## config.mk

```make
export PLATFORM = ihp-sg13g2
export DESIGN_NAME = lcd_receiver
export DESIGN_NICKNAME = d
export VERILOG_FILES = /design/src/rtl/lcd_receiver.sv
export SDC_FILE = /design/constraint.sdc
export NUM_CORES = 1
export LEC_CHECK = 0
export BUFFER_PORTS_ARGS = -buffer_cell sg13g2_buf_2
export CAP_MARGIN = 20
export CORE_MARGIN = 35
export CORE_UTILIZATION = 45
export CTS_CLUSTER_SIZE = 5
export DETAILED_ROUTE_END_ITERATION = 16
export HOLD_SLACK_MARGIN = 0.08
export PLACE_DENSITY = 0.65
export SYNTH_ARGS = -nofsm -noshare
export SYNTH_HDL_FRONTEND = slang
export SYNTH_SLANG_ARGS = --single-unit
```

## constraint.sdc

```tcl
create_clock -name CLK -period 3.13 [get_ports CLK]
set_input_delay 0.4695 -clock CLK [delete_from_list [all_inputs] [get_ports CLK]]
set_output_delay 0.4695 -clock CLK [all_outputs]
set_load 0.05 [all_outputs]
```

## src/rtl/lcd_receiver.sv

```systemverilog
// rtl/lcd_receiver.sv - 4-bit HD44780-style LCD bus responder, decoder and protocol/timing checker
module lcd_receiver #(
    parameter int T_EXEC  = 1850,
    parameter int T_CLEAR = 76000
) (
    input  logic       CLK,
    input  logic       RST_N,
    input  logic [4:0] LCD_D,
    input  logic       LCD_E,
    output logic       char_valid,
    output logic [7:0] char_data,
    output logic [6:0] char_addr,
    output logic       cmd_valid,
    output logic [7:0] cmd_data,
    output logic       four_bit_mode,
    output logic       two_line,
    output logic       display_on,
    output logic       cursor_on,
    output logic       blink_on,
    output logic       entry_inc,
    output logic       busy,
    output logic       timing_err,
    output logic       proto_err
);

    localparam int T_MAX = (T_CLEAR > T_EXEC) ? T_CLEAR : T_EXEC;
    localparam int CW    = $clog2(T_MAX + 1);

    typedef enum logic [1:0] {BOOT8, HI, LO} state_t;

    state_t        state;
    logic          e_q;
    logic          hi_rs;
    logic [3:0]    hi_nib;
    logic [6:0]    addr;
    logic [CW-1:0] cnt;
    logic          strobe;
    logic [7:0]    lo_byte;

    assign strobe  = e_q & ~LCD_E;
    assign busy    = (cnt != '0);
    assign lo_byte = {hi_nib, LCD_D[3:0]};

    // DDRAM has two 40-column lines at 0x00-0x27 and 0x40-0x67
    function automatic logic [6:0] step(input logic [6:0] a, input logic up);
        if (up) begin
            if (a == 7'h27) return 7'h40;
            if (a == 7'h67) return 7'h00;
            return a + 7'd1;
        end
        if (a == 7'h00) return 7'h67;
        if (a == 7'h40) return 7'h27;
        return a - 7'd1;
    endfunction

    always_ff @(posedge CLK) begin
        if (!RST_N) begin
            state         <= BOOT8;
            e_q           <= 1'b0;
            hi_rs         <= 1'b0;
            hi_nib        <= 4'h0;
            addr          <= 7'h00;
            cnt           <= '0;
            char_valid    <= 1'b0;
            char_data     <= 8'h00;
            char_addr     <= 7'h00;
            cmd_valid     <= 1'b0;
            cmd_data      <= 8'h00;
            four_bit_mode <= 1'b0;
            two_line      <= 1'b0;
            display_on    <= 1'b0;
            cursor_on     <= 1'b0;
            blink_on      <= 1'b0;
            entry_inc     <= 1'b1;
            timing_err    <= 1'b0;
            proto_err     <= 1'b0;
        end else begin
            e_q        <= LCD_E;
            char_valid <= 1'b0;
            cmd_valid  <= 1'b0;
            if (busy) cnt <= cnt - 1'b1;

            if (strobe) begin
                case (state)
                    BOOT8: begin
                        if (busy) timing_err <= 1'b1;
                        cnt <= CW'(T_EXEC);
                        if (!LCD_D[4] && LCD_D[3:0] == 4'h3) begin
                            cmd_valid <= 1'b1;
                            cmd_data  <= 8'h30;
                        end else if (!LCD_D[4] && LCD_D[3:0] == 4'h2) begin
                            cmd_valid     <= 1'b1;
                            cmd_data      <= 8'h20;
                            four_bit_mode <= 1'b1;
                            state         <= HI;
                        end else begin
                            proto_err <= 1'b1;
                        end
                    end
                    HI: begin
                        if (busy) timing_err <= 1'b1;
                        hi_rs  <= LCD_D[4];
                        hi_nib <= LCD_D[3:0];
                        state  <= LO;
                    end
                    LO: begin
                        state <= HI;
                        cnt   <= (!hi_rs && lo_byte inside {8'h01, 8'h02, 8'h03}) ?
                                 CW'(T_CLEAR) : CW'(T_EXEC);
                        // the RS latched with the high nibble decides the byte type
                        if (LCD_D[4] != hi_rs) proto_err <= 1'b1;
                        if (hi_rs) begin
                            char_valid <= 1'b1;
                            char_data  <= lo_byte;
                            char_addr  <= addr;
                            addr       <= step(addr, entry_inc);
                        end else begin
                            cmd_valid <= 1'b1;
                            cmd_data  <= lo_byte;
                            casez (lo_byte)
                                8'b1???_????: begin
                                    if (lo_byte[5:0] >= 6'h28) begin
                                        proto_err <= 1'b1;
                                        addr      <= 7'h00;
                                    end else begin
                                        addr <= lo_byte[6:0];
                                    end
                                end
                                8'b01??_????: ;
                                8'b001?_????: begin
                                    two_line <= lo_byte[3];
                                    if (lo_byte[4]) begin
                                        four_bit_mode <= 1'b0;
                                        state         <= BOOT8;
                                    end
                                end
                                8'b0001_????: if (!lo_byte[3]) addr <= step(addr, lo_byte[2]);
                                8'b0000_1???: {display_on, cursor_on, blink_on} <= lo_byte[2:0];
                                8'b0000_01??: entry_inc <= lo_byte[1];
                                8'b0000_001?: addr <= 7'h00;
                                8'b0000_0001: begin
                                    addr      <= 7'h00;
                                    entry_inc <= 1'b1;
                                end
                                default: ;
                            endcase
                        end
                    end
                    default: state <= BOOT8;
                endcase
            end
        end
    end

endmodule

```

## ihp-sg13g2_excerpts/config.mk

```make
# Some lines of ihp-sg13g2/config.mk
# The design's config.mk overrides what is set with ?=.
export DONT_USE_CELLS += \
sg13g2_lgcp_1 \
sg13g2_sighold \
sg13g2_slgcp_1 \
sg13g2_dfrbp_2
export CORE_MARGIN ?= 17.5
export PLACE_DENSITY ?= 0.65
export MIN_ROUTING_LAYER    ?= Metal2
export MAX_ROUTING_LAYER    ?= Metal5
```

## ihp-sg13g2_excerpts/tech.lef

```lef
# Some lines of ihp-sg13g2/lef/sg13g2_tech.lef
LAYER Metal1
  TYPE ROUTING ;
  DIRECTION HORIZONTAL ;
  PITCH 0.42 ;
  WIDTH 0.16 ;
END Metal1
LAYER Metal2
  TYPE ROUTING ;
  DIRECTION VERTICAL ;
  PITCH 0.48 ;
  WIDTH 0.20 ;
END Metal2
LAYER Metal3
  TYPE ROUTING ;
  DIRECTION HORIZONTAL ;
  PITCH 0.42 ;
  WIDTH 0.20 ;
END Metal3
LAYER Metal4
  TYPE ROUTING ;
  DIRECTION VERTICAL ;
  PITCH 0.48 ;
  WIDTH 0.20 ;
END Metal4
LAYER Metal5
  TYPE ROUTING ;
  DIRECTION HORIZONTAL ;
  PITCH 0.42 ;
  WIDTH 0.20 ;
END Metal5
# Some lines of ihp-sg13g2/lef/sg13g2_stdcell.lef
SITE CoreSite
  CLASS CORE ;
  SIZE 0.48 BY 3.78 ;
END CoreSite
```

## ihp-sg13g2_excerpts/setRC.tcl

```tcl
# Some lines of ihp-sg13g2/setRC.tcl
# kohm/um and pF/um, for estimates until the routed wires are extracted.
set_layer_rc -layer Metal2 -resistance 2.53519E-03 -capacitance 1.69121E-04
set_layer_rc -layer Metal3 -resistance 1.54329E-03 -capacitance 1.82832E-04
set_layer_rc -layer Metal4 -resistance 6.31424E-04 -capacitance 1.66454E-04
set_layer_rc -layer Metal5 -resistance 6.84051E-04 -capacitance 8.57431E-05
set_wire_rc -signal -resistance 2.07259E-03 -capacitance 1.73072E-04
set_wire_rc -clock -resistance 2.48603E-03 -capacitance 1.44812E-04
```

## ihp-sg13g2_excerpts/cells.lib

```liberty
/* An excerpt, not the whole library; the values are those that the flow read. It holds, for a
   selection of cell families, the type with the most instances after synthesis of the first run.
   Some cells of the worst setup path after synthesis of the first run are included. Some of that
   path's arcs have their delay table, with only the index points near the path's slews and loads.
   Everything else is left out. */
/* ihp-sg13g2/lib/sg13g2_stdcell_typ_1p20V_25C.lib */
library (sg13g2_stdcell_typ_1p20V_25C) {
  delay_model : table_lookup;
  capacitive_load_unit (1,pf);
  leakage_power_unit : "1pW";
  time_unit : "1ns";
  voltage_unit : "1V";
  input_threshold_pct_fall : 50;
  input_threshold_pct_rise : 50;
  nom_temperature : 25;
  nom_voltage : 1.2;
  output_threshold_pct_fall : 50;
  output_threshold_pct_rise : 50;
  slew_lower_threshold_pct_fall : 20;
  slew_lower_threshold_pct_rise : 20;
  slew_upper_threshold_pct_fall : 80;
  slew_upper_threshold_pct_rise : 80;
  operating_conditions (sg13g2_stdcell_typ_1p20V_25C) {
    process : 1;
    temperature : 25;
    voltage : 1.2;
  }
  lu_table_template (TIMING_DELAY_7x7ds1) {
    variable_1 : input_net_transition;
    variable_2 : total_output_net_capacitance;
  }
  cell (sg13g2_a21oi_1) {
    area : 9.072;
    cell_leakage_power : 114.477;
    pin (Y) {
      direction : "output";
      function : "!((A1*A2)+B1)";
      max_capacitance : 0.3;
    }
    pin (A1) {
      direction : "input";
      capacitance : 0.00301392;
    }
    pin (A2) {
      direction : "input";
      capacitance : 0.00304949;
    }
    pin (B1) {
      direction : "input";
      capacitance : 0.00287829;
    }
  }
  cell (sg13g2_and2_1) {
    area : 9.072;
    cell_leakage_power : 137.61;
    pin (X) {
      direction : "output";
      function : "(A*B)";
      max_capacitance : 0.3;
    }
    pin (A) {
      direction : "input";
      capacitance : 0.00254256;
    }
    pin (B) {
      direction : "input";
      capacitance : 0.00253612;
    }
  }
  cell (sg13g2_dfrbpq_1) {
    area : 48.9888;
    cell_leakage_power : 510.516;
    pin (Q) {
      direction : "output";
      function : "IQ";
      max_capacitance : 0.3;
      timing () {
        related_pin : "CLK";
        timing_sense : non_unate;
        timing_type : rising_edge;
        cell_fall (TIMING_DELAY_7x7ds1) {
          index_1 ("0.0186, 0.0966");
          index_2 ("0.001, 0.0234");
          values ( \
            "0.154285, 0.209118", \
            "0.191894, 0.246853" \
          );
        }
      }
    }
    pin (CLK) {
      direction : "input";
      capacitance : 0.00276968;
    }
    pin (D) {
      direction : "input";
      capacitance : 0.00141962;
    }
    pin (RESET_B) {
      direction : "input";
      capacitance : 0.00508666;
    }
    ff (IQ,IQN) {
      clear : "RESET_B'";
      clocked_on : "CLK";
      next_state : "D";
    }
  }
  cell (sg13g2_nand2_2) {
    area : 10.8864;
    pin (Y) {
      direction : "output";
      function : "!(A*B)";
      max_capacitance : 0.6;
      timing () {
        related_pin : "B";
        timing_sense : negative_unate;
        timing_type : combinational;
        cell_fall (TIMING_DELAY_7x7ds1) {
          index_1 ("0.174, 0.3294, 0.6408");
          index_2 ("0.001, 0.0468, 0.078");
          values ( \
            "0.0707263, 0.201703, 0.271956", \
            "0.0874377, 0.253501, 0.332187", \
            "0.109149, 0.33448, 0.431088" \
          );
        }
      }
    }
    pin (A) {
      direction : "input";
      capacitance : 0.00559162;
    }
    pin (B) {
      direction : "input";
      capacitance : 0.00571313;
    }
  }
  cell (sg13g2_nand3_1) {
    area : 9.072;
    pin (Y) {
      direction : "output";
      function : "!(A*B*C)";
      max_capacitance : 0.3;
      timing () {
        related_pin : "A";
        timing_sense : negative_unate;
        timing_type : combinational;
        cell_fall (TIMING_DELAY_7x7ds1) {
          index_1 ("0.0966, 0.174");
          index_2 ("0.001, 0.0234, 0.039");
          values ( \
            "0.0694206, 0.217081, 0.310674", \
            "0.0856332, 0.252329, 0.347774" \
          );
        }
      }
    }
    pin (A) {
      direction : "input";
      capacitance : 0.00287977;
    }
    pin (B) {
      direction : "input";
      capacitance : 0.00300949;
    }
    pin (C) {
      direction : "input";
      capacitance : 0.00297917;
    }
  }
  cell (sg13g2_nor2_1) {
    area : 7.2576;
    cell_leakage_power : 82.9235;
    pin (Y) {
      direction : "output";
      function : "!(A+B)";
      max_capacitance : 0.3;
    }
    pin (A) {
      direction : "input";
      capacitance : 0.00304068;
    }
    pin (B) {
      direction : "input";
      capacitance : 0.00291906;
    }
  }
  cell (sg13g2_nor4_2) {
    area : 21.7728;
    pin (Y) {
      direction : "output";
      function : "!(A+B+C+D)";
      max_capacitance : 0.6;
      timing () {
        related_pin : "A";
        timing_sense : negative_unate;
        timing_type : combinational;
        cell_rise (TIMING_DELAY_7x7ds1) {
          index_1 ("0.0186, 0.0966, 0.174");
          index_2 ("0.001, 0.0468");
          values ( \
            "0.111204, 0.386114", \
            "0.13666, 0.41212", \
            "0.153314, 0.431654" \
          );
        }
      }
      timing () {
        related_pin : "D";
        timing_sense : negative_unate;
        timing_type : combinational;
        cell_rise (TIMING_DELAY_7x7ds1) {
          index_1 ("0.0966, 0.174");
          index_2 ("0.001, 0.0468");
          values ( \
            "0.0865372, 0.365531", \
            "0.10441, 0.392836" \
          );
        }
      }
    }
    pin (A) {
      direction : "input";
      capacitance : 0.00575888;
    }
    pin (B) {
      direction : "input";
      capacitance : 0.00571716;
    }
    pin (C) {
      direction : "input";
      capacitance : 0.00567206;
    }
    pin (D) {
      direction : "input";
      capacitance : 0.00553397;
    }
  }
  cell (sg13g2_o21ai_1) {
    area : 9.072;
    cell_leakage_power : 126.64;
    pin (Y) {
      direction : "output";
      function : "!((A1+A2)*B1)";
      max_capacitance : 0.3;
    }
    pin (A1) {
      direction : "input";
      capacitance : 0.00337155;
    }
    pin (A2) {
      direction : "input";
      capacitance : 0.0033406;
    }
    pin (B1) {
      direction : "input";
      capacitance : 0.00320963;
    }
  }
}
```

# Yosys cells after proc, flatten, opt, wreduce, memory -nomap -nowiden
# Cells that the tools add are included.
# op_classes
n_addsub	3
n_lt_le_gt_ge	1
eq_ne	24
muxes	123
bitwise_logic	3
n_reduce_logical	27
# ops
op	count
7-bit 2-to-1 mux	21
1-bit 2-to-1 mux	86
17-bit 2-to-1 mux	3
17-bit case mux with 2 select lines	1
8-bit 2-to-1 mux	3
4-bit AND reduction	6
7-bit case mux with 3 select lines	1
17-bit nonzero test	1
17-bit by 1-bit subtractor with 17-bit output (second input constant)	1
8-bit by 2-bit equality test with 1-bit output (second input constant)	2
8-bit case mux with 2 select lines	1
7-bit equality test (second input constant)	2
3-bit AND reduction	4
2-bit != test (second input constant)	5
4-bit by 2-bit equality test with 1-bit output (second input constant)	2
8-bit by 1-bit equality test with 1-bit output (second input constant)	1
1-bit case mux with 2 select lines	4
7-bit by 1-bit adder with 7-bit output (second input constant)	1
7-bit by 1-bit equality test with 1-bit output (second input constant)	1
7-bit by 6-bit equality test with 1-bit output (second input constant)	1
7-bit logical NOT	1
7-bit AND reduction	1
7-bit by 1-bit subtractor with 7-bit output (second input constant)	1
6-bit by 1-bit equality test with 1-bit output (second input constant)	1
21 further kinds	30
# totals
ff_bits	65
inputBits	8
output_inout_bits	34
word_cells	200

# Longest topological paths before layout
# Gate-level depths: netlist of the first run.
# logic_depth
depth_word	28
ltp_mapped	8

# Worst setup path after synthesis of the first run
# No wires, ideal clock.
# synth_timing
path_kind	register to output
startpoint	reg cnt[0]
endpoint	out busy
arrival_ns	0.995
t_required_ns	2.660
path_slack_ns	1.666
stages_incl_launch_ff	5
n_path_buf	0
path_cell_list	dfrbpq_1 -> nor4_2 -> nand3_1 -> nor4_2 -> nand2_2
# synth_via
elab_chain_cells	1
# synth_rtl
element	line_no	source
from (decl)	36	logic [CW-1:0] cnt;
from (signal assigned)	81	if (busy) cnt <= cnt - 1'b1;
from (signal assigned)	87	cnt <= CW'(T_EXEC);
from (signal assigned)	108	cnt <= (!hi_rs && lo_byte inside {8'h01, 8'h02, 8'h03}) ?
17-bit nonzero test	41	assign busy = (cnt != '0);
to (decl)	21	output logic busy,
# No other way between the ends.

# Worst setup path in the final report of the first run
# Same ends and word-level chain as after synthesis.

# Use of the excerpt's cells after synthesis of the first run
# synth_cell_usage
lib_cell	count	total_area_um2
dfrbpq_1	65	3184.3
nor2_1	45	326.6
a21oi_1	35	317.5
o21ai_1	33	299.4
and2_1	29	263.1
nand3_1	20	181.4
nor4_2	3	65.3
nand2_2	1	10.9
other types (24)	178	1897.7
total	409	6546.2

# Cell delays on the worst setup path before layout of the first run
# No wires, ideal clock.
# synth_path_start
path_kind	register to output
launch_clk_at_ns	0.0000
# synth_arcs
lib_cell	arc	edges	in_slew_ns	fanout	load_cap_pF	cell_delay_ns
dfrbpq_1	CLK->Q	rise->fall	0.0000	5	0.0209	0.1940
nor4_2	A->Y	fall->rise	0.0715	3	0.0106	0.1860
nand3_1	A->Y	rise->fall	0.1513	4	0.0164	0.1915
nor4_2	D->Y	fall->rise	0.1706	4	0.0136	0.1830
nand2_2	B->Y	rise->fall	0.1890	4	0.0616	0.2404
# synth_capture
arrival_ns	0.9950
t_required_ns	2.6605
path_slack_ns	1.6655

==> results of run 1 <==
-- layout by cell type (no fill, tap or decap), types with 6 or more instances in the layout --
master and instances:
dfrbpq_1 65, tiehi 65, nor2_1 45, buf_2 41, a21oi_1 35, o21ai_1 33, buf_1 32, and2_1 29
inv_1 25, nand3_1 20, nand2_1 19, nor3_1 18, mux2_1 17, buf_8 16, nor2b_1 14, nand2b_1 11
xnor2_1 10, xor2_1 9, a221oi_1 8, nor4_1 6, or2_1 6
-- through the flow --
step	std cells	setup slack (ns)	hold WS (ns)	power [mW]	instance area [sq um]
2_1_floorplan	473	1.67	0.293	1.52	7010
3_3_place_gp	519	1.45	0.287	1.57	7400
3_5_place_dp	519	1.43	0.286	1.58	7400
4_1_cts	551	1.09	0.291	2.23	7870
5_1_grt	551	0.945	0.281	2.31	7870
6_report	551	1.11	0.290	2.22	7870
-- kinds of logic (layout without fill, tap and decap cells) --
logic type | Yosys count | in the layout | share of synthesized area, %
other cells | 1 | 65 | 0.111
buf+inv | 37 | 115 | 4.16
flops | 65 | 65 | 48.6
compound gates | 84 | 84 | 12.7
simple gates | 186 | 186 | 25.5
xor+xnor | 19 | 19 | 4.21
mux | 17 | 17 | 4.71
-- layout make-up --
type	count	area share [%]
flip-flops and latches	65	40.5
multi-input cells	306	39.2
repair buffers	73	7.68
tie cells	65	5.99
clock buffers	17	4.98
clock inverters	15	1.04
inverters	10	0.692
-- sequential cells by signal, summed over array words and instances, names as in the netlist, 2 cells and up --
register and flops:
state 2, cmd_data 8, cnt 17, char_addr 7, hi_nib 4, char_data 8, addr 7
-- worst max path at each step --
stage / to / slack, ns / depth (start not counted)
floorplan: busy / 1.67 / 4
finish: busy / 1.11 / 5
global placement: addr[6]$_SDFFE_PN0P_ / 1.45 / 8
global route: busy / 0.95 / 5
detailed placement: char_data[0]$_SDFFE_PN0P_ / 1.43 / 7
CTS: busy / 1.09 / 5
-- power groups by stage --
stage | Combinational [mW] | Clock [mW] | Sequential [mW]
floorplan | 0.234 | 0 | 1.28
global placement | 0.280 | 0 | 1.29
detailed placement | 0.284 | 0 | 1.29
CTS | 0.287 | 0.664 | 1.28
global route | 0.321 | 0.698 | 1.29
finish | 0.286 | 0.649 | 1.28
-- layer usage --
metal   part of all wire, %  global-route usage, %  up-vias
Metal3                   45                   8.35       67
Metal5                    0                      0        -
Metal4                  2.7                      0        0
Metal2                   52                   12.3     1453
Metal1                    -                      -     1667
-- worst max-delay path, stage by stage (launching register included) --
cell and delay [ns]:
dfrbpq_1 0.23, nor4_2 0.21, nand3_1 0.26, nor4_2 0.23, nand2_2 0.13, buf_2 0.16
==> flow_metrics.tcl, run 1 <==
set metrics [dict create \
    hold_class "register to register" \
    crit_required_ns 2.66 \
    nFillCells 843 \
    peakVddDrop_v 0.00368 \
    metal2Wirelength_mm 7.06 \
    wire_per_inst_um 24.4 \
    finalCritPeriodShare_pct 64.4 \
    drv_slew 0 \
    clock_skew_ns 0.00455 \
    cts_setup_buffers 0 \
    fin_nets 546 \
    portBuffers 41 \
    antenna_found_initial 0 \
    htree_levels 4 \
    holdPathEnd "timing_err$_SDFFE_PN0P_" \
    chipHeight_um 191 \
    wl_metal3_mm 6.03 \
    overflow 0 \
    num_rows 31 \
    postRouteWirelength_mm 13.5 \
    synth_area_leaders "dfrbpq_1 (49%), nor2_1 (5.0%), a21oi_1 (4.9%)" \
    area_growth_pct 20.2 \
    hpwl_mm 10.5 \
    seq_power_share_pct 57.8 \
    synth_flop_cell "dfrbpq_1" \
    syn-cell-area_sq_mm 0.00655 \
    clk_path_buf_depth 2 \
    grt_pass1_vias 3271 \
    grt_usage_pct 5.07 \
    syn_avg_cell_area_sq_um 16.0 \
    worst_ep_arrival_time_ns 1.55 \
    nWellTaps 0 \
    worstSetupEndpointType "primary output" \
    clk_pin_slew_worst_paths_ns 0.03 \
    clock_latency_ns 0.33 \
    violations "max-fanout violations" \
    cts_buffers 17 \
    ys_seq_area_share_pct 48.6 \
    clock_sinks 65 \
    antenna-diode-count 0 \
    cts_root_buf "buf_4" \
    drive_gt1_share_pct 11.6 \
    viasPerCell 5.78 \
    switching_share_pct 20.6 \
    reg2reg_slack_ns 1.59 \
    ys_warn_count 1 \
    final_core_util_pct 55.8 \
    post_cts_resized 0 \
    core_area_sq_mm 0.0141 \
    ys_ff_latch 65 \
    setup_viol_count_final 0 \
    p_leak_nw 415 \
    p_int_mw 1.76 \
    vias 3187 \
    worst_r2r_path_depth 7 \
    io_pins 42 \
    worstHoldStart "timing_err$_SDFFE_PN0P_" \
    synth_top_area_cell "dfrbpq_1" \
    ctsHoldBuffers 0 \
    fmax_ghz 0.496 \
    rsz0062_at_grt "false" \
    outcome "finished, violations left" \
    cp-start-kind "register" \
    die_x_um 191 \
    r2r-start "cnt[0]$_SDFF_PN0_" \
    ant_nets 0 \
    finalHoldViolCount 0 \
    die-area_sq_mm 0.0363 \
    cellPowerDensity_mw_per_mm2 282 \
    drv_fanout 1 \
    drt-initial-drc-count 133 \
    wl_metal4_um 367 \
    start_util_pct 46.4 \
    worst_slew_pin_slew_ns 0.305 \
    first_pass_iters 4 \
    grt_pass1_wl_mm 21.2 \
    register_area_sq_mm 0.00318 \
    fin_setup_tns_ns 0 \
    cts_tree "done" \
    drcViolationCount 0 \
    post-synth-top-count-cell "dfrbpq_1" \
    multi_input_area_sq_mm 0.00308 \
    cap_viol_max_count 0 \
    hold_depth 2 \
    clock_power_share_pct 29.3 \
    pwr-share-comb_pct 12.9 \
    crit_start "cnt[0]$_SDFF_PN0_" \
    slew_headroom_pct 87.8 \
    synth_cells 409 \
    netlist_top_cells_count "dfrbpq_1 (65), nor2_1 (45), a21oi_1 (35)" \
    routabilityCongestion 0.499 \
    p_sw_mw 0.456 \
    yosysUniqueCellTypes 32 \
    reg2reg_to "cnt[1]$_SDFF_PN0_" \
    critical_path.max_fanout 5 \
    grt_max_degree 17 \
    critPathKind "register to primary output" \
    netlist.area_leader.share_pct 48.6 \
    min_period_ns 2.02 \
]
No activity file was read; power rests on OpenSTA's default activity.
==> run 2, diff against run 1 <==
--- a/config.mk
+++ b/config.mk
@@ -5,6 +5,7 @@
 export SDC_FILE = /design/constraint.sdc
 export NUM_CORES = 1
 export LEC_CHECK = 0
+export ABC_AREA = 1
 export BUFFER_PORTS_ARGS = -buffer_cell sg13g2_buf_2
 export CAP_MARGIN = 20
 export CORE_MARGIN = 35
==> constraint.sdc (replaced) <==
create_clock -name CLK -period 1.9 [get_ports CLK]
set_input_delay 0.285 -clock CLK [delete_from_list [all_inputs] [get_ports CLK]]
set_output_delay 0.285 -clock CLK [all_outputs]
set_load 0.05 [all_outputs]
==> flow_metrics.tcl, run 2 <==
set metrics [dict create \
    crit_required_ns 1.62 \
    place_area_sq_mm 0.00714 \
    cts_tree "done" \
    pre_cts_ws_ns 0.166 \
    rsz0062_at_grt "true" \
    cp-start-kind "register" \
    cap_viol_max_count 0 \
    synth_cells 429 \
    portBuffers 41 \
    p_leak_nw 379 \
    chipHeight_um 188 \
    die_x_um 188 \
    largest_reg_flops 17 \
    largest_register "cnt" \
    grt_max_degree 17 \
    critPathKind "register to primary output" \
    clock_sinks 65 \
    drv_slew 0 \
    holdWs_ns 0.105 \
    drv_fanout 1 \
    hold_depth 3 \
    synth_flop_cell "dfrbpq_1" \
    drive_gt1_share_pct 11.6 \
    drcViolationCount 0 \
    largest_registers "cnt: 17 flops, char_data: 8 flops, cmd_data: 8 flops" \
    clock_skew_ns 0.00303 \
    finalHoldViolCount 0 \
    cts_buffers 17 \
    antenna_found_initial 0 \
    final_cell_mix "inv_1 (77), tiehi (65), a21oi_1 (63), dfrbpq_1 (62), o21ai_1 (50)" \
    final_area_sq_mm 0.00773 \
    num_rows 30 \
    worstHoldStart "LCD_E" \
    syn-cell-area_sq_mm 0.00626 \
    outcome "finished, violations left" \
    core_area_sq_mm 0.0133 \
    fmax_ghz 0.551 \
    cts_root_buf "buf_4" \
    wl_metal4_um 257 \
    register_area_sq_mm 0.00319 \
    start_util_pct 46.9 \
    routabilityCongestion 0.511 \
    fin_cells 588 \
    grt_usage_pct 4.80 \
    clock_latency_ns 0.33 \
    io_pins 42 \
    finalCritPeriodShare_pct 95.4 \
    hold_class "input pin to register" \
    critical_path.max_fanout 2 \
    syn_avg_cell_area_sq_um 14.6 \
    clk_pin_slew_worst_paths_ns 0.03 \
    power_mw 3.81 \
    wire_per_inst_um 21.4 \
    metal2Wirelength_mm 6.13 \
    postRouteWirelength_mm 12.6 \
    crit_start "cnt[1]$_SDFF_PN0_" \
    netlist.area_leader.share_pct 50.9 \
    grt_pass1_vias 3299 \
    violations "max-fanout violations" \
    viasPerCell 5.41 \
    worst_r2r_path_depth 13 \
    htree_levels 4 \
    worst_slew_pin_slew_ns 0.312 \
    antenna-diode-count 0 \
    worst_ep_arrival_time_ns 1.53 \
    vias 3183 \
    nWellTaps 0 \
    slew_headroom_pct 87.6 \
    grt_pass1_wl_mm 19.9 \
    worstSetupEndpointType "primary output" \
    ctsHoldBuffers 0 \
    yosysUniqueCellTypes 27 \
    min_period_ns 1.81 \
    clk_path_buf_depth 2 \
    r2r-start "cnt[1]$_SDFF_PN0_" \
    ant_nets 0 \
    netlist_top_cells_count "dfrbpq_1 (65), a21oi_1 (63), inv_1 (62)" \
    synth_top_area_cell "dfrbpq_1" \
    holdPathEnd "e_q$_SDFF_PN0_" \
    overflow 0 \
    area_growth_pct 23.6 \
    final_common_cell "inv_1" \
    dpl.cell_count 544 \
    reg2reg_slack_ns 0.22 \
    fin_nets 583 \
    hpwl_mm 9.78 \
    reg2reg_to "cnt[9]$_SDFF_PN0_" \
    drt-initial-drc-count 123 \
    peakVddDrop_v 0.00593 \
    post-synth-top-count-cell "dfrbpq_1" \
    first_pass_iters 4 \
    multi_input_area_sq_mm 0.00257 \
    wl_metal3_mm 6.21 \
    nFillCells 781 \
    cellPowerDensity_mw_per_mm2 493 \
    die-area_sq_mm 0.0353 \
    setup_ws_ns 0.0867 \
    synth_area_leaders "dfrbpq_1 (51%), a21oi_1 (9.1%), o21ai_1 (7.3%)" \
    ys_warn_count 1 \
    setup_viol_count_final 0 \
    ys_seq_area_share_pct 50.9 \
    ys_ff_latch 65 \
]
-- run 2: cell count changes after synthesis, sizes merged, moves of 6 or more --
cell and delta:
inv +52, a21oi +28, and2 -27, nand2 +27, mux2 -17, o21ai +17
nor2b -13, nor2 -11, buf -8, nor4 -8, nand3 +6, xor2 -6
-- run 2: where the power goes --
| part | switching, mW | internal [mW] |
|---|---|---|
| logic | 0.360 | 0.272 |
| clock network | 0.409 | 0.657 |
| registers | 0.0543 | 2.06 |
-- run 2: worst max path at each step --
stage / end / slack [ns] / depth (start not counted)
after floorplan: busy / 0.06 / 9
after global placement: cnt[1]$_SDFF_PN0_ / 0.30 / 12
after detailed placement: cnt[8]$_SDFF_PN0_ / 0.17 / 12
after CTS: busy / -0.05 / 9
after global routing: busy / -0.12 / 9
final: busy / 0.09 / 9
-- run 2: kinds of logic after synthesis --
logic type	count (synthesis)	share of synthesized area, %
and+or+nand+nor	146	19.5
AOI/OAI and AO/OA	120	17.8
buffers and inverters	81	8.00
DFF	65	50.9
xor gates and xnor gates	16	3.71
other	1	0.116
-- run 2: per-layer routing --
layer	vias to the layer above	GRT usage [%]	share of wire, %
Metal1	1720	-	-
Metal2	1401	10.6	49
Metal3	62	8.73	49
Metal4	0	0	2.0
Metal5	-	0	0
-- run 2: repair_timing --
item | CTS | global route
pin swaps | 8 | 8
setup buffers | 15 | 1
setup endpoints to repair | 1 | 14
cloned | 0 | 0
resized for setup | 5 | 3
-- run 2: area by class of cell --
cell class,instances,share of cell area [%]
tie,65,6.10
clock inverter,15,1.06
multi-input combinational,282,33.3
sequential,65,41.3
clock buffer,17,5.07
inverter,62,4.37
timing repair buffer,82,8.87
-- run 2: metrics by stage --
step | util, % | TNS (ns)
after floorplan | - | 0
after global placement | 53.6 | 0
after detailed placement | 53.6 | 0
after CTS | 58.1 | -0.0520
after global routing | 58.0 | -0.124
final | 58.0 | 0
-- run 2: worst max-delay path, stage by stage (launching register included) --
cell,delay [ns]
dfrbpq_2,0.19
nor2_2,0.06
nand3_1,0.11
nor3_2,0.10
nand3_1,0.13
nor3_2,0.11
nand3_1,0.12
nor3_2,0.10
nand3_1,0.14
buf_8,0.13
==> run 3, diff against run 2 <==
--- a/config.mk
+++ b/config.mk
@@ -13,7 +13,9 @@
 export CTS_CLUSTER_SIZE = 5
 export DETAILED_ROUTE_END_ITERATION = 16
 export HOLD_SLACK_MARGIN = 0.08
+export MAX_ROUTING_LAYER = Metal4
 export PLACE_DENSITY = 0.65
+export SETUP_SLACK_MARGIN = 0.5
 export SYNTH_ARGS = -nofsm -noshare
 export SYNTH_HDL_FRONTEND = slang
 export SYNTH_SLANG_ARGS = --single-unit
==> flow_metrics.tcl, run 3 (synthesized netlist as in run 2, its figures left out) <==
set metrics [dict create \
    p_leak_nw 358 \
    setup_ws_ns -0.175 \
    clk_pin_slew_worst_paths_ns 0.03 \
    area_growth_pct 32.9 \
    hold_class "input pin to register" \
    cts_buffers 17 \
    min_period_ns 2.08 \
    cts_tree "done" \
    num_rows 30 \
    antenna_found_initial 0 \
    place_area_sq_mm 0.00714 \
    ant_nets 0 \
    grt_usage_pct 7.23 \
    drive_gt1_share_pct 17.0 \
    clock_latency_ns 0.33 \
    start_util_pct 46.9 \
    nWellTaps 0 \
    fin_nets 636 \
    worst_ep_arrival_time_ns 2.28 \
    antenna-diode-count 0 \
    portBuffers 41 \
    largest_registers "cnt: 17 flops, char_data: 8 flops, cmd_data: 8 flops" \
    postRouteWirelength_mm 14.0 \
    io_pins 42 \
    drt-initial-drc-count 139 \
    cts_root_buf "buf_4" \
    clock_sinks 65 \
    final_common_cell "buf_1" \
    clock_power_share_pct 25.0 \
    largest_register "cnt" \
    grt_pass1_wl_mm 21.8 \
    drv_fanout 1 \
    die_x_um 188 \
    htree_levels 4 \
    cp-start-kind "register" \
    cellPowerDensity_mw_per_mm2 514 \
    drv_slew 0 \
    grt_pass1_vias 3554 \
    final_core_util_pct 62.4 \
    finalHoldViolCount 0 \
    core_area_sq_mm 0.0133 \
    setup_viol_count_final 19 \
    drcViolationCount 0 \
    routabilityCongestion 0.634 \
    clock_skew_ns 0.00307 \
    wl_metal3_mm 6.52 \
    wire_per_inst_um 21.9 \
    hpwl_mm 9.83 \
    pwr-share-comb_pct 25.5 \
    first_pass_iters 6 \
    chipHeight_um 188 \
    slew_headroom_pct 85.8 \
    largest_reg_flops 17 \
    p_sw_mw 0.996 \
    violations "max-fanout violations, negative setup slack" \
    final_area_sq_mm 0.00832 \
    crit_required_ns 2.11 \
    critical_path.max_fanout 2 \
    worstSetupEndpointType "register" \
    grt_max_degree 17 \
    vias 3472 \
    final_cell_mix "buf_1 (77), inv_1 (72), tiehi (65), a21oi_1 (60), dfrbpq_1 (59)" \
    power_mw 4.28 \
    peakVddDrop_v 0.0191 \
    wl_metal4_um 740 \
    die-area_sq_mm 0.0353 \
    outcome "finished, violations left" \
    viasPerCell 5.42 \
    cap_viol_max_count 0 \
    fmax_ghz 0.482 \
    critPathKind "register to register" \
    p_int_mw 3.28 \
    seq_power_share_pct 49.6 \
    worst_slew_pin_slew_ns 0.355 \
    finalCritPeriodShare_pct 109 \
    rsz0062_at_grt "true" \
    overflow 0 \
    clk_path_buf_depth 2 \
    metal2Wirelength_mm 6.77 \
    switching_share_pct 23.3 \
]
## run 3: cell count changes in the layout (fill, tap and decap cells not counted), sizes merged
cell | previous run | this run
buf | 99 | 152
## run 3: power groups by stage
stage | clock (mW) | combinational [mW] | sequential [mW]
2_1_floorplan | 0 | 0.398 | 2.12
3_3_place_gp | 0 | 0.511 | 2.13
3_5_place_dp | 0 | 0.511 | 2.13
4_1_cts | 1.09 | 0.864 | 2.11
5_1_grt | 1.15 | 1.19 | 2.13
6_report | 1.07 | 1.09 | 2.12
## run 3: area by class of cell
cell class                 instances  area, sq um
clock inverter                    15         81.6
tie                               65          472
multi-input combinational        282         2640
inverter                          62          347
timing repair buffer             135         1190
fill                             719         5020
clock buffer                      17          392
sequential                        65         3200
## run 3: what timing repair did
item | in CTS | in global routing
hold buffers | 0 | 0
endpoints found under the hold margin | 0 | 0
setup endpoints to repair | 29 | 34
gates resized for setup | 18 | 34
pin swaps | 9 | 17
setup buffers | 56 | 10
## run 3: metal layers
| layer | track usage, % | share of wire [%] | vias to the layer above |
|---|---|---|---|
| Metal1 | - | - | 1816 |
| Metal2 | 11.8 | 48 | 1549 |
| Metal3 | 9.12 | 46 | 107 |
| Metal4 | 0.291 | 5.3 | 0 |
| Metal5 | - | 0 | - |
## run 3: worst paths after layout
kind,endpoint,slack (ns),cells past startpoint,start
worst max-delay path,cnt[3]$_SDFF_PN0_,-0.18,27,cnt[1]$_SDFF_PN0_
worst min-delay path,e_q$_SDFF_PN0_,0.11,3,LCD_E
worst max register to register,cnt[3]$_SDFF_PN0_,-0.18,27,cnt[1]$_SDFF_PN0_
worst min register to register,char_addr[3]$_SDFFE_PN0P_,0.29,2,char_addr[3]$_SDFFE_PN0P_
## run 3: stage by stage
stage / instances / hold slack (ns) / setup TNS (ns) / worst slack (ns)
6_report: 641 / 0.114 / -1.42 / -0.175
5_1_grt: 641 / 0.0881 / -3.93 / -0.350
4_1_cts: 631 / 0.0971 / 0 / 0.0148
3_5_place_dp: 543 / 0.267 / 0 / 0.169
3_3_place_gp: 543 / 0.260 / 0 / 0.252
2_1_floorplan: 493 / 0.253 / 0 / 0.0691
## run 3: critical path: stages, from the launching register on
cell      delay, ns
dfrbpq_2       0.19
nor2_2         0.06
buf_1          0.07
buf_1          0.06
buf_1          0.07
buf_2          0.07
buf_2          0.07
buf_2          0.07
buf_1          0.06
buf_2          0.07
buf_2          0.07
buf_2          0.07
buf_1          0.06
buf_1          0.07
buf_1          0.07
buf_1          0.06
buf_1          0.06
buf_1          0.06
buf_1          0.07
buf_1          0.06
buf_1          0.06
buf_1          0.07
buf_1          0.07
buf_2          0.09
a21oi_2        0.05
nand2b_1       0.09
nand3_1        0.04
nand2_1        0.04
